==> src/rtl/io_pkg.sv <==
// Shared types and constants for the host UART transmit path.
// Build option: define TX_WORD_MODE_EN for 32-bit FIFO entries sent as four
// little-endian bytes; otherwise entries are single bytes.
package io_pkg;

  typedef enum logic [1:0] {
    ST_IDLE,
    ST_START,
    ST_DATA,
    ST_STOP
  } tx_state_e;

  localparam int unsigned DEFAULT_CLK_PER_BIT = 868;
  localparam int unsigned UART_FRAME_BITS     = 10;
  localparam int unsigned UART_DATA_BITS      = UART_FRAME_BITS - 2;
  localparam int unsigned OUT_DATA_W          = 32;

`ifdef TX_WORD_MODE_EN
  localparam int unsigned BYTES_PER_ENTRY = 4;
`else
  localparam int unsigned BYTES_PER_ENTRY = 1;
`endif

  localparam int unsigned ENTRY_W = 8 * BYTES_PER_ENTRY;

endpackage

==> src/rtl/uart_tx_out_if.sv <==
// Core-to-UART output handshake: payload, write strobe and FIFO-full back-pressure.
interface uart_tx_out_if;
  import io_pkg::*;

  logic [OUT_DATA_W-1:0] output_data;
  logic                  output_valid;
  logic                  output_busy;

  modport master (
    output output_data,
    output output_valid,
    input  output_busy
  );

  modport slave (
    input  output_data,
    input  output_valid,
    output output_busy
  );

endinterface

==> src/rtl/tx_fifo.sv <==
// Output FIFO: power-of-two depth, wrapping pointers, count one bit wider
// than the pointers, registered full flag.
module tx_fifo #(
  parameter int unsigned WIDTH = 8,
  parameter int unsigned DEPTH = 16
) (
  input  logic                   clk,
  input  logic                   rst,
  input  logic                   push_i,
  input  logic [WIDTH-1:0]       wdata_i,
  input  logic                   pop_i,
  output logic [WIDTH-1:0]       rdata_c,
  output logic [$clog2(DEPTH):0] count_o,
  output logic                   full_o
);

  localparam int unsigned PTR_W = $clog2(DEPTH);
  localparam int unsigned CNT_W = PTR_W + 1;

  logic [WIDTH-1:0] mem_q [DEPTH];
  logic [PTR_W-1:0] wptr_q, wptr_d;
  logic [PTR_W-1:0] rptr_q, rptr_d;
  logic [CNT_W-1:0] count_q, count_d;
  logic             full_q, full_d;
  logic             do_push, do_pop;

  // Qualify requests against occupancy and compute next pointers/count.
  always_comb begin
    do_push = push_i && (count_q != CNT_W'(DEPTH));
    do_pop  = pop_i && (count_q != '0);
    wptr_d  = do_push ? wptr_q + PTR_W'(1) : wptr_q;
    rptr_d  = do_pop  ? rptr_q + PTR_W'(1) : rptr_q;
    count_d = count_q + CNT_W'(do_push) - CNT_W'(do_pop);
    full_d  = (count_d == CNT_W'(DEPTH));
  end

  // Pointer, count and full-flag registers.
  always_ff @(posedge clk) begin
    if (rst) begin
      wptr_q  <= '0;
      rptr_q  <= '0;
      count_q <= '0;
      full_q  <= 1'b0;
    end else begin
      wptr_q  <= wptr_d;
      rptr_q  <= rptr_d;
      count_q <= count_d;
      full_q  <= full_d;
    end
  end

  // Storage array; contents need no reset since count gates every read.
  always_ff @(posedge clk) begin
    if (do_push) begin
      mem_q[wptr_q] <= wdata_i;
    end
  end

  assign rdata_c = mem_q[rptr_q];
  assign count_o = count_q;
  assign full_o  = full_q;

endmodule

==> src/rtl/uart_tx_out.sv <==
// Host UART transmitter: buffers core output words and sends them as 8N1
// frames on txd. Build option TX_WORD_MODE_EN sends each 32-bit entry as
// four bytes, low byte first; default sends output_data[7:0] per write.
module uart_tx_out
  import io_pkg::*;
#(
  parameter int unsigned CLK_PER_BIT = DEFAULT_CLK_PER_BIT,
  parameter int unsigned FIFO_DEPTH  = 16
) (
  input  logic         clk,
  input  logic         rst,
  uart_tx_out_if.slave out_if,
  output logic         txd,
  output logic         tx_idle,
  output logic [7:0]   sdata_debug
);

  localparam int unsigned       BAUD_W    = $clog2(CLK_PER_BIT);
  localparam int unsigned       CNT_W     = $clog2(FIFO_DEPTH) + 1;
  localparam logic [2:0]        LAST_BIT  = 3'(UART_DATA_BITS - 1);
  localparam logic [BAUD_W-1:0] BAUD_LAST = BAUD_W'(CLK_PER_BIT - 1);

  tx_state_e          state_q, state_d;
  logic [BAUD_W-1:0]  baud_q, baud_d;
  logic [2:0]         bit_q, bit_d;
  logic [7:0]         shift_q, shift_d;
  logic [ENTRY_W-1:0] word_q, word_d;
  logic               pend_q, pend_d;
  logic               txd_q, txd_d;
  logic               tx_idle_q, tx_idle_d;
  logic [7:0]         sdata_q, sdata_d;
`ifdef TX_WORD_MODE_EN
  logic [1:0]         idx_q, idx_d;
`endif

  logic               push_c, pop_c, start_c, baud_tick_c;
  logic [7:0]         next_byte_c;
  logic [ENTRY_W-1:0] fifo_wdata_c, fifo_rdata_c;
  logic [CNT_W-1:0]   fifo_count, count_nx_c;
  logic               fifo_full;

`ifdef TX_WORD_MODE_EN
  assign fifo_wdata_c = out_if.output_data;
`else
  logic unused_data_hi;
  assign fifo_wdata_c   = out_if.output_data[ENTRY_W-1:0];
  assign unused_data_hi = ^out_if.output_data[OUT_DATA_W-1:ENTRY_W];
`endif

  // Busy is the FIFO's registered full flag, so valid never reaches it combinationally.
  assign push_c             = out_if.output_valid && !out_if.output_busy;
  assign out_if.output_busy = fifo_full;

  tx_fifo #(
    .WIDTH (ENTRY_W),
    .DEPTH (FIFO_DEPTH)
  ) u_fifo (
    .clk     (clk),
    .rst     (rst),
    .push_i  (push_c),
    .wdata_i (fifo_wdata_c),
    .pop_i   (pop_c),
    .rdata_c (fifo_rdata_c),
    .count_o (fifo_count),
    .full_o  (fifo_full)
  );

  assign baud_tick_c = (baud_q == BAUD_LAST);

  // Serializer next-state, byte loader and registered-output values.
  always_comb begin
    state_d     = state_q;
    baud_d      = (state_q == ST_IDLE || baud_tick_c) ? '0 : baud_q + BAUD_W'(1);
    bit_d       = bit_q;
    shift_d     = shift_q;
    word_d      = word_q;
    pend_d      = pend_q;
    txd_d       = txd_q;
    sdata_d     = sdata_q;
    pop_c       = 1'b0;
    start_c     = 1'b0;
    next_byte_c = '0;
`ifdef TX_WORD_MODE_EN
    idx_d       = idx_q;
`endif

    case (state_q)
      ST_IDLE: begin
        if (pend_q) begin
          pend_d      = 1'b0;
          next_byte_c = word_q[7:0];
          start_c     = 1'b1;
`ifdef TX_WORD_MODE_EN
          idx_d       = '0;
`endif
        end else if (fifo_count != '0) begin
          pop_c  = 1'b1;
          word_d = fifo_rdata_c;
          pend_d = 1'b1;
        end
      end
      ST_START: begin
        if (baud_tick_c) begin
          state_d = ST_DATA;
          baud_d  = '0;
          bit_d   = '0;
          txd_d   = shift_q[0];
        end
      end
      ST_DATA: begin
        if (baud_tick_c) begin
          baud_d = '0;
          if (bit_q == LAST_BIT) begin
            state_d = ST_STOP;
            txd_d   = 1'b1;
          end else begin
            bit_d   = bit_q + 3'd1;
            shift_d = {1'b0, shift_q[7:1]};
            txd_d   = shift_q[1];
          end
        end
      end
      ST_STOP: begin
        if (baud_tick_c) begin
`ifdef TX_WORD_MODE_EN
          if (idx_q != 2'(BYTES_PER_ENTRY - 1)) begin
            idx_d       = idx_q + 2'd1;
            next_byte_c = 8'(word_q >> {idx_d, 3'b000});
            start_c     = 1'b1;
          end else
`endif
          if (fifo_count != '0) begin
            pop_c       = 1'b1;
            word_d      = fifo_rdata_c;
            next_byte_c = fifo_rdata_c[7:0];
            start_c     = 1'b1;
`ifdef TX_WORD_MODE_EN
            idx_d       = '0;
`endif
          end else begin
            state_d = ST_IDLE;
            baud_d  = '0;
            txd_d   = 1'b1;
          end
        end
      end
      default: begin
        state_d = ST_IDLE;
        txd_d   = 1'b1;
      end
    endcase

    if (start_c) begin
      state_d = ST_START;
      baud_d  = '0;
      shift_d = next_byte_c;
      sdata_d = next_byte_c;
      txd_d   = 1'b0;
    end

    count_nx_c = fifo_count + CNT_W'(push_c) - CNT_W'(pop_c);
    tx_idle_d  = (state_d == ST_IDLE) && (count_nx_c == '0) && !pend_d;
  end

  // Serializer state and output registers.
  always_ff @(posedge clk) begin
    if (rst) begin
      state_q   <= ST_IDLE;
      baud_q    <= '0;
      bit_q     <= '0;
      shift_q   <= '0;
      word_q    <= '0;
      pend_q    <= 1'b0;
      txd_q     <= 1'b1;
      tx_idle_q <= 1'b1;
      sdata_q   <= '0;
`ifdef TX_WORD_MODE_EN
      idx_q     <= '0;
`endif
    end else begin
      state_q   <= state_d;
      baud_q    <= baud_d;
      bit_q     <= bit_d;
      shift_q   <= shift_d;
      word_q    <= word_d;
      pend_q    <= pend_d;
      txd_q     <= txd_d;
      tx_idle_q <= tx_idle_d;
      sdata_q   <= sdata_d;
`ifdef TX_WORD_MODE_EN
      idx_q     <= idx_d;
`endif
    end
  end

  assign txd         = txd_q;
  assign tx_idle     = tx_idle_q;
  assign sdata_debug = sdata_q;

endmodule
==> src/flat_wrapper.sv <==
// flat-port wrapper written by rule: the top's interface ports become plain ports
module uart_tx_out_flat import io_pkg::*;
#(
  parameter int unsigned CLK_PER_BIT = DEFAULT_CLK_PER_BIT,
  parameter int unsigned FIFO_DEPTH  = 16
)
  (clk, rst, txd, tx_idle, sdata_debug, out_if_output_data, out_if_output_valid, out_if_output_busy);
  uart_tx_out_if out_if_i ();
  input  logic clk;
  input  logic rst;
  output logic txd;
  output logic tx_idle;
  output logic [7:0] sdata_debug;
  input wire logic [$bits(out_if_i.output_data)-1:0] out_if_output_data;
  input wire logic [$bits(out_if_i.output_valid)-1:0] out_if_output_valid;
  output wire logic [$bits(out_if_i.output_busy)-1:0] out_if_output_busy;
  assign out_if_i.output_data = out_if_output_data;
  assign out_if_i.output_valid = out_if_output_valid;
  assign out_if_output_busy = out_if_i.output_busy;
  uart_tx_out #(.CLK_PER_BIT(CLK_PER_BIT), .FIFO_DEPTH(FIFO_DEPTH)) u_core (.clk(clk), .rst(rst), .out_if(out_if_i), .txd(txd), .tx_idle(tx_idle), .sdata_debug(sdata_debug));
endmodule
==> config.mk <==
export PLATFORM = ihp-sg13g2
export DESIGN_NAME = uart_tx_out_flat
export DESIGN_NICKNAME = d
export VERILOG_FILES = /design/src/rtl/io_pkg.sv /design/src/rtl/uart_tx_out_if.sv /design/src/rtl/tx_fifo.sv /design/src/rtl/uart_tx_out.sv /design/src/flat_wrapper.sv
export SDC_FILE = /design/constraint.sdc
export NUM_CORES = 1
export LEC_CHECK = 0
export ABC_AREA = 0
export BUFFER_PORTS_ARGS = -buffer_cell sg13g2_buf_2
export CORE_MARGIN = 18
export CORE_UTILIZATION = 55
export CTS_CLUSTER_SIZE = 4
export DETAILED_ROUTE_END_ITERATION = 12
export PLACE_DENSITY = 0.76
export SLEW_MARGIN = 20
export SYNTH_ARGS = -nofsm -noshare
export SYNTH_HDL_FRONTEND = slang
export SYNTH_SLANG_ARGS = --single-unit
==> constraint.sdc <==
create_clock -name clk -period 4.2 [get_ports clk]
set_clock_uncertainty 0.15 [all_clocks]
set_input_delay 0.84 -clock clk [delete_from_list [all_inputs] [get_ports clk]]
set_output_delay 0.84 -clock clk [all_outputs]
set_load 0.02 [all_outputs]
==> results_dict.tcl, run 1 <==
set metrics [dict create \
    globalRouteOverflowTotal 0 \
    clk_pin_slew_ns 0.03 \
    finalInstanceArea_um2 18970 \
    p_leak_nw 752.2 \
    hold_viol_final 0 \
    wl_mm 23.91 \
    finalMaxSlewViolations 0 \
    grt.busiest_layer "Metal2" \
    critPathKind "in -> reg" \
    p_total_mw 5.222 \
    post_route_cells_drive_above_1_share 0.07975 \
    holdBufCountCts 0 \
    fin_crit_sh 0.5407 \
    die_h_um 207.0 \
    grtUsagemetal4 0 \
    num_rows 45 \
    cp-end-kind "flop" \
    io_buffers 21 \
    grt_first_pass_wirelength_mm 38.49 \
    area_delta_synth_final_pct 17.91 \
    critPathLaunchType "primary input" \
    fin_ws_ns 1.929 \
    cts_made_buffers 49 \
    grt_pass1_vias 5897 \
    ys_seq_elements 188 \
    grt_max_degree 17 \
    drc 0 \
    syn_area_per_cell_um2 22.62 \
    drt_first_pass_iters 4 \
    ctsResizeCount 0 \
    crit_path_max_fanout 8 \
    ys_warn_count 1 \
    grt_use_metal3 0.1291 \
    routedWlPerCell_um 25.09 \
    max_freq_mhz 440.4 \
    dp_hpwl_mm 16.88 \
    htree_levels 5 \
    taps 0 \
    critPathArrivalTime_ns 2.37 \
    die_area_um2 42850 \
    ioPinCount 46 \
    cts_setup_buffers 0 \
    cap_violations 0 \
    fin_crit_ns 2.271 \
    finalSetupViolCount 0 \
    grt_setup_unrepaired "false" \
    die_x_um 207.0 \
    status "finished, violations left" \
    max_slew.worst_pin.slew_ns 0.9054 \
    cts.sinks 188 \
    gp_congestion 0.4556 \
    tns_ns 0 \
    dpl-instance-area_um2 17440 \
    slew_headroom 0.6389 \
    r2r_setup_slack_ns 1.96 \
    ys_seq_area_frac 0.5726 \
    crit_required_ns 4.30 \
    whs_ns 0.1409 \
    synthesis.area_um2 16080 \
    power.density_nw_per_um2 275.3 \
    nets 986 \
    vias 5504 \
    worstHoldPathType "reg -> reg" \
    start_util 0.5549 \
    grt_use_metal2 0.1913 \
    cts_buffer_depth 3 \
    peakVddDrop_mv 2.521 \
    diodes 0 \
    synth_ff_type "dfrbpq_1" \
    viasPerCell 5.775 \
    antenna_found_initial 0 \
    grt_use_total 0.07853 \
    ys_types 34 \
    clock-root-buffer "buf_8" \
    core-area_um2 28990 \
    dp_slack_ns 1.543 \
    cts_tree "done" \
    drv_fanout 1 \
    netlist_instances 711 \
    antenna_left 0 \
    clock_latency_ns 0.38 \
    violations "fanout limit" \
    drtIter0Drc 233 \
]
## layout make-up
cell class / count / area [µm²]
Sequential cell: 188 / 9210
Timing Repair Buffer: 67 / 524.4
Tie cell: 188 / 1364
Inverter: 16 / 87.09
Multi-Input combinational cell: 441 / 6254
Clock buffer: 49 / 1504
Clock inverter: 4 / 21.77
Fill cell: 1303 / 10020
## placed cells by master, fill, tap and decap left out
| master | count |
|---|---|
| a21o_1 | 3 |
| a21oi_1 | 32 |
| a21oi_2 | 1 |
| a221oi_1 | 9 |
| a22oi_1 | 17 |
| and2_1 | 9 |
| and3_1 | 3 |
| and3_2 | 1 |
| and4_1 | 6 |
| buf_1 | 46 |
| buf_16 | 16 |
| buf_2 | 21 |
| buf_8 | 33 |
| dfrbpq_1 | 188 |
| inv_1 | 20 |
| mux2_1 | 132 |
| mux4_1 | 32 |
| nand2_1 | 52 |
| nand2b_1 | 3 |
| nand3_1 | 19 |
| nand4_1 | 6 |
| nor2_1 | 49 |
| nor2_2 | 1 |
| nor2b_1 | 13 |
| nor3_1 | 11 |
| nor3_2 | 2 |
| nor4_1 | 3 |
| nor4_2 | 1 |
| o21ai_1 | 12 |
| or2_1 | 1 |
| or3_1 | 2 |
| tiehi | 188 |
| xnor2_1 | 12 |
| xor2_1 | 9 |
## routing by layer
layer | wire (µm) | share of wire
Metal5 | 0 | 0
Metal4 | 295 | 0.012
Metal3 | 10860 | 0.45
Metal2 | 12750 | 0.53
## kinds of logic (layout without fill, tap and decap cells)
family                    after synthesis  count (layout)  share of synthesized area
DFF                                   188             188                     0.5726
muxes                                 164             164                     0.2247
xor gates and xnor gates               21              21                    0.01895
and+or+nand+nor                       182             182                    0.09747
buffers and inverters                  81             136                    0.03813
AOI/OAI and AO/OA                      74              74                    0.04768
other                                   1             188                  0.0004512
## power by group
group          total, mW  switching (mW)  internal, mW
sequential          2.85          0.0998          2.75
clock               1.68           0.543          1.13
combinational      0.693           0.363         0.331
total               5.22            1.01          4.22
## stage by stage
step / util / std cells
2_1_floorplan: - / 898
3_3_place_gp: 0.6017 / 900
3_5_place_dp: 0.6017 / 900
4_1_cts: 0.6543 / 953
5_1_grt: 0.6543 / 953
6_report: 0.6543 / 953
## cells in the mapped netlist (all sizes together) (9+ instances only)
| library cell | instances | area [µm²] |
|---|---|---|
| nor3 | 13 | 132.5 |
| xnor2 | 12 | 174.2 |
| a221oi | 9 | 130.6 |
| nor2 | 50 | 366.5 |
| nor2b | 13 | 117.9 |
| mux2 | 132 | 2395 |
| o21ai | 12 | 108.9 |
| and2 | 9 | 81.65 |
| buf | 65 | 526.2 |
| nand2 | 52 | 377.4 |
| nand3 | 19 | 172.4 |
| inv | 16 | 87.09 |
| mux4 | 32 | 1219 |
| a21oi | 33 | 304.8 |
| a22oi | 17 | 184.4 |
| dfrbpq | 188 | 9210 |
| xor2 | 9 | 130.6 |
## registers in the layout (all words and copies together), names as in the netlist, named ones only
name / count
u_core.u_fifo.wptr_q: 4
u_core.tx_idle: 1
u_core.u_fifo.rptr_q: 4
u_core.u_fifo.mem_q: 128
u_core.pend_q: 1
u_core.bit_q: 3
u_core.u_fifo.count_o: 5
u_core.txd: 1
u_core.u_fifo.full_o: 1
u_core.sdata_debug: 8
u_core.shift_q: 8
u_core.state_q: 2
u_core.baud_q: 10
u_core.word_q: 8
## critical path: stages
cell,delay (ns)
buf_2,0.06
nand2b_1,0.12
a21oi_1,0.21
nand2_1,0.11
nor3_1,0.72
mux2_1,0.30
## final timing paths
check | endpoint | cells past startpoint | from
setup / recovery | u_core.u_fifo.mem_q[13][5] | 6 | out_if_output_valid
hold / removal | u_core.bit_q[2] | 2 | u_core.bit_q[2]
setup reg to reg | u_core.shift_q[4] | 7 | flop
hold reg to reg | u_core.bit_q[2] | 2 | u_core.bit_q[2]
Power figures use the tool's default switching activity.
==> run 2: changes to the inputs <==
--- a/config.mk
+++ b/config.mk
@@ -5,7 +5,7 @@
 export SDC_FILE = /design/constraint.sdc
 export NUM_CORES = 1
 export LEC_CHECK = 0
-export ABC_AREA = 0
+export ABC_AREA = 1
 export BUFFER_PORTS_ARGS = -buffer_cell sg13g2_buf_2
 export CORE_MARGIN = 18
 export CORE_UTILIZATION = 55
==> constraint.sdc (replaced) <==
create_clock -name clk -period 2.25 [get_ports clk]
set_clock_uncertainty 0.15 [all_clocks]
set_input_delay 0.45 -clock clk [delete_from_list [all_inputs] [get_ports clk]]
set_output_delay 0.45 -clock clk [all_outputs]
set_load 0.02 [all_outputs]
==> run 2 against run 1 <==
Clock power increased by 87%. Hold slack got worse by 0.042 ns. Largest power group unchanged. Die area rose by 1.1%. Sequential share of layout area down 1.6 points. The run still ends with fanout limit unresolved. Setup slack worse by 1.6 ns. First-iteration DRC count up 57%. Wire length increased by 21%.
==> results_dict.tcl, run 2 <==
set metrics [dict create \
    layout_commonest_cell "nand2_1" \
    synth_compound_area_frac 0.1659 \
    synthesis.area_um2 16310 \
    syn_area_per_cell_um2 15.46 \
    r2r_cells 11 \
    fill_cells 1433 \
    start_util 0.5579 \
    largest_reg_flops 128 \
    finalMaxSlewViolations 0 \
    yosysTopAreaCellShare 0.5648 \
    netlist_instances 1055 \
    fin_ws_ns 0.3501 \
    taps 0 \
    largest_register "u_core.u_fifo.mem_q" \
    cts_tree "done" \
    fin_crit_ns 1.900 \
    grt_first_pass_wirelength_mm 46.47 \
    synth_comb_area_leader "simple AND/OR/NAND/NOR gates" \
    holdBufCountCts 0 \
    final_cell_mix "nand2_1 (203), o21ai_1 (192), dfrbpq_1 (188), tiehi (188), inv_1 (98)" \
    vias 7555 \
    clock_latency_ns 0.37 \
    cts_made_buffers 49 \
    dp_hpwl_mm 21.50 \
    crit_required_ns 2.35 \
    max_slew.worst_pin.slew_ns 0.4002 \
    grt_use_total 0.09156 \
    clk_pin_slew_ns 0.03 \
    cts_setup_buffers 0 \
    muxShareOfSynthArea 0 \
    whs_ns 0.09848 \
    synthSimpleGateAreaFrac 0.2010 \
    stdcell_count 1350 \
    grt_setup_unrepaired "false" \
    synth.most_common_cell "nand2_1" \
    grt_pass1_vias 7390 \
    globalRouteOverflowTotal 0 \
    placed_cells 1297 \
    critPathArrivalTime_ns 2.00 \
    cts_buffer_depth 3 \
    hold_depth 3 \
    drc 0 \
    antenna_found_initial 0 \
    cp-end-kind "flop" \
    ioPinCount 46 \
    ys_warn_count 1 \
    diodes 0 \
    p_leak_nw 707.1 \
    synth_top_cell_by_area "dfrbpq_1" \
    drtIter0Drc 365 \
    clock-root-buffer "buf_8" \
    largestRegisters "u_core.u_fifo.mem_q x128, u_core.baud_q x10" \
    final_util 0.6714 \
    ys_seq_elements 188 \
    routedWlPerCell_um 21.40 \
    slew_headroom 0.8404 \
    dpl-instance-area_um2 18100 \
    finalInstanceArea_um2 19620 \
    die_x_um 208.2 \
    worstHoldPathType "in -> reg" \
    status "finished, violations left" \
    die_h_um 208.2 \
    fin_crit_sh 0.8444 \
    cts.sinks 188 \
    num_rows 45 \
    drv_fanout 1 \
    io_buffers 21 \
    dp_slack_ns 0.2179 \
    max_freq_mhz 526.3 \
    hold_viol_final 0 \
    gp_congestion 0.4533 \
    finalSetupViolCount 0 \
    post_route_cells_drive_above_1_share 0.07852 \
    wl_mm 28.90 \
    violations "fanout limit" \
    ys_types 29 \
    core-area_um2 29230 \
    synth_ff_type "dfrbpq_1" \
    synth.top_cells.by_area "dfrbpq_1 (56%), o21ai_1 (11%), nand2_1 (9.0%)" \
    p_total_mw 10.62 \
    synth-xor-area-share 0.005341 \
    grt_max_degree 17 \
    nets 1383 \
    viasPerCell 5.596 \
    critPathLaunchType "flop" \
    die_area_um2 43350 \
    peakVddDrop_mv 10.76 \
    ys_seq_area_frac 0.5648 \
    cap_violations 0 \
    ctsResizeCount 0 \
    crit_path_max_fanout 8 \
    drt_first_pass_iters 4 \
    htree_levels 5 \
    critPathKind "reg -> reg" \
    power.density_nw_per_um2 541.1 \
    area_delta_synth_final_pct 20.34 \
    synthTopCellsByCount "nand2_1 (203), o21ai_1 (192), dfrbpq_1 (188), a21oi_1 (97), inv_1 (94)" \
    tns_ns 0 \
    antenna_left 0 \
]
run 2: kinds of logic after synthesis:
logic type,after synthesis
AOI/OAI and AO/OA,296
other,1
and+or+nand+nor,406
DFF,188
buffers and inverters,158
xor gates and xnor gates,6
run 2: cell type report:
type                            count  area [µm²]  area share
Tie cell                          188        1364     0.06953
Multi-Input combinational cell    708        6071      0.3094
Inverter                           98       540.7     0.02755
Clock inverter                      4       21.77    0.001109
Sequential cell                   188        9210      0.4693
Timing Repair Buffer              115       912.6     0.04651
Clock buffer                       49        1504     0.07665
run 2: worst paths after layout:
path / startpoint / to / slack [ns]
worst min register to register: u_core.baud_q[0] / u_core.baud_q[0] / 0.13
worst max-delay path: flop / u_core.shift_q[6] / 0.35
worst max register to register: flop / u_core.shift_q[6] / 0.35
worst min-delay path: out_if_output_data[5] / u_core.u_fifo.mem_q[11][5] / 0.1
run 2: per-layer routing:
layer   track usage  wire length, µm  up-vias
Metal3       0.1412            12240      152
Metal5            0                9        -
Metal2       0.2350            15870     3369
Metal4            0              777        2
Metal1            -                -     4032
run 2: worst max-delay path, stage by stage, from the launching register on:
cell and delay (ns):
dfrbpq_1 0.27, buf_1 0.20, buf_1 0.19, buf_1 0.19, a21oi_1 0.10, o21ai_1 0.05, nand3_1 0.13, nand3_1 0.09
nand2_1 0.10, o21ai_1 0.16, a21oi_1 0.06, a21oi_1 0.07
run 2: report_power, final:
| part | internal [mW] | switching, mW |
|---|---|---|
| clock | 2.11 | 1.04 |
| combinational | 0.669 | 1.24 |
| sequential | 5.33 | 0.228 |
==> run 3: changes to the inputs <==
==> constraint.sdc (replaced) <==
create_clock -name clk -period 2 [get_ports clk]
set_clock_uncertainty 0.15 [all_clocks]
set_input_delay 0.4 -clock clk [delete_from_list [all_inputs] [get_ports clk]]
set_output_delay 0.4 -clock clk [all_outputs]
set_load 0.02 [all_outputs]
==> run 3 against run 2 <==
The flow still finishes with violations (fanout limit). Global-route usage is 0.20 points higher. Final area increased by 0.92%. Register-to-register slack lost 0.17 ns. Sequential share of layout area is 0.42 points lower. Critical endpoint is now u_core.u_fifo.full_o.
==> results_dict.tcl, run 3 (synthesis results as in run 2) <==
set metrics [dict create \
    cts_tree "done" \
    cts.sinks 188 \
    htree_levels 5 \
    stdcell_count 1363 \
    num_rows 45 \
    globalRouteOverflowTotal 0 \
    layout_commonest_cell "nand2_1" \
    critPathArrivalTime_ns 1.92 \
    diodes 0 \
    clock-root-buffer "buf_8" \
    dp_slack_ns 0.05373 \
    crit_buf_inv 1 \
    max_slew.worst_pin.slew_ns 0.2800 \
    largest_reg_flops 128 \
    crit_top_cell "nand2_2" \
    fin_crit_sh 0.9077 \
    viasPerCell 5.575 \
    largest_register "u_core.u_fifo.mem_q" \
    dp_hpwl_mm 21.94 \
    grt_setup_unrepaired "false" \
    vias 7599 \
    placed_cells 1310 \
    swShare 0.2342 \
    cp_cell_sequence "nand2_2 -> inv_2 -> nand3_1 -> nor2b_2 -> nand2_2 -> nand2_2 -> nand2_2 -> a21oi_1 -> nand3_1 -> nand3_1 -> nand2_1 -> nor2_2 -> nor2b_2" \
    post_route_cells_drive_above_1_share 0.09318 \
    drtIter0Drc 471 \
    seqCellArea_um2 9212 \
    taps 0 \
    power_frac_comb 0.183 \
    die_x_um 208.2 \
    cts_made_buffers 49 \
    grt_pass1_vias 7555 \
    hold_viol_final 0 \
    ioPinCount 46 \
    max_freq_mhz 550.8 \
    finalMaxSlewViolations 0 \
    routedWlPerCell_um 21.57 \
    nets 1396 \
    die_area_um2 43350 \
    clkPwrFrac 0.294 \
    drc 0 \
    fin_crit_ns 1.815 \
    violations "fanout limit" \
    multi_input_area_um2 6071 \
    path_delay_family "simple AND/OR/NAND/NOR gates" \
    largestRegisters "u_core.u_fifo.mem_q x128, u_core.baud_q x10" \
    grt_use_total 0.09353 \
    cts_buffer_depth 3 \
    slew_headroom 0.8883 \
    antenna_left 0 \
    power.density_nw_per_um2 603.2 \
    fin_ws_ns 0.1846 \
    clk_pin_slew_ns 0.03 \
    worstHoldPathType "in -> reg" \
    core-area_um2 29230 \
    cp-end-kind "flop" \
    fill_cells 1468 \
    clock_latency_ns 0.37 \
    grt_first_pass_wirelength_mm 47.04 \
    status "finished, violations left" \
    io_buffers 21 \
    cts_setup_buffers 0 \
    p_switching_mw 2.798 \
    grt_max_degree 17 \
    area_delta_synth_final_pct 21.44 \
    final_cell_mix "nand2_1 (203), o21ai_1 (192), tiehi (188)" \
    cap_violations 0 \
    p_leak_nw 686.5 \
    cp_slowest_cell "dfrbpq_1" \
    gp_congestion 0.4677 \
    die_h_um 208.2 \
    seqPwrFrac 0.523 \
    tns_ns 0 \
    wl_mm 29.40 \
    critPathLaunchType "flop" \
    finalSetupViolCount 0 \
    slowest_delay_ns 0.20 \
    crit_required_ns 2.10 \
    crit_path_max_fanout 8 \
    critPathKind "reg -> reg" \
    p_int_mw 9.148 \
    drv_fanout 1 \
    peakVddDrop_mv 21.65 \
    drt_first_pass_iters 5 \
    start_util 0.5579 \
    antenna_found_initial 0 \
    whs_ns 0.04626 \
]
run 3: changes by cell type in the layout (fill, tap and decap cells not counted), sizes merged:
cell	before	now
buf	164	177
run 3: worst min-delay path, delay by kind of cell:
kind | cells | cell delay (ns)
AOI/OAI and AO/OA | 1 | 0.04
buffers and inverters | 1 | 0.06
and+or+nand+nor | 1 | 0.04
run 3: path summary, 6_finish.rpt:
kind / depth (start not counted) / startpoint / endpoint / slack [ns]
worst max-delay path: 13 / u_core.baud_q[0] / u_core.u_fifo.full_o / 0.18
worst min-delay path: 3 / out_if_output_data[3] / u_core.u_fifo.mem_q[11][3] / 0.05
worst max register to register: 13 / u_core.baud_q[0] / u_core.u_fifo.full_o / 0.18
worst min register to register: 1 / u_core.baud_q[0] / u_core.baud_q[0] / 0.13
run 3: per-layer routing:
metal | routed length [µm] | vias to the layer above | track usage
Metal5 | 96 | - | 0.0008975
Metal4 | 1122 | 8 | 0.001127
Metal3 | 12020 | 177 | 0.1394
Metal2 | 16160 | 3356 | 0.2439
Metal1 | - | 4058 | -
run 3: timing repair:
item | CTS | global route
resized for setup | 0 | 4
setup endpoints to repair | 0 | 3
endpoints found under the hold margin | 0 | 0
hold buffers | 0 | 0
run 3: area by class of cell:
type	count	share of cell area
Clock buffer	49	0.07595
Clock inverter	4	0.001099
Inverter	98	0.02739
Multi-Input combinational cell	708	0.3066
Sequential cell	188	0.4651
Tie cell	188	0.06890
Timing Repair Buffer	128	0.05497
run 3: power by group through the flow:
| stage | Combinational (mW) | Clock (mW) | Sequential (mW) |
|---|---|---|---|
| finish | 2.19 | 3.51 | 6.25 |
| global route | 2.47 | 3.70 | 6.30 |
| CTS | 2.18 | 3.55 | 6.25 |
| detailed placement | 2.15 | 0 | 6.29 |
| global placement | 2.08 | 0 | 6.27 |
| floorplan | 1.60 | 0 | 6.23 |
run 3: metrics by stage:
step / util / instance area [µm²] / total power [mW]
floorplan: - / 17670 / 7.825
global placement: 0.6250 / 18270 / 8.351
detailed placement: 0.6250 / 18270 / 8.436
CTS: 0.6772 / 19790 / 11.97
global route: 0.6775 / 19800 / 12.47
finish: 0.6775 / 19800 / 11.95
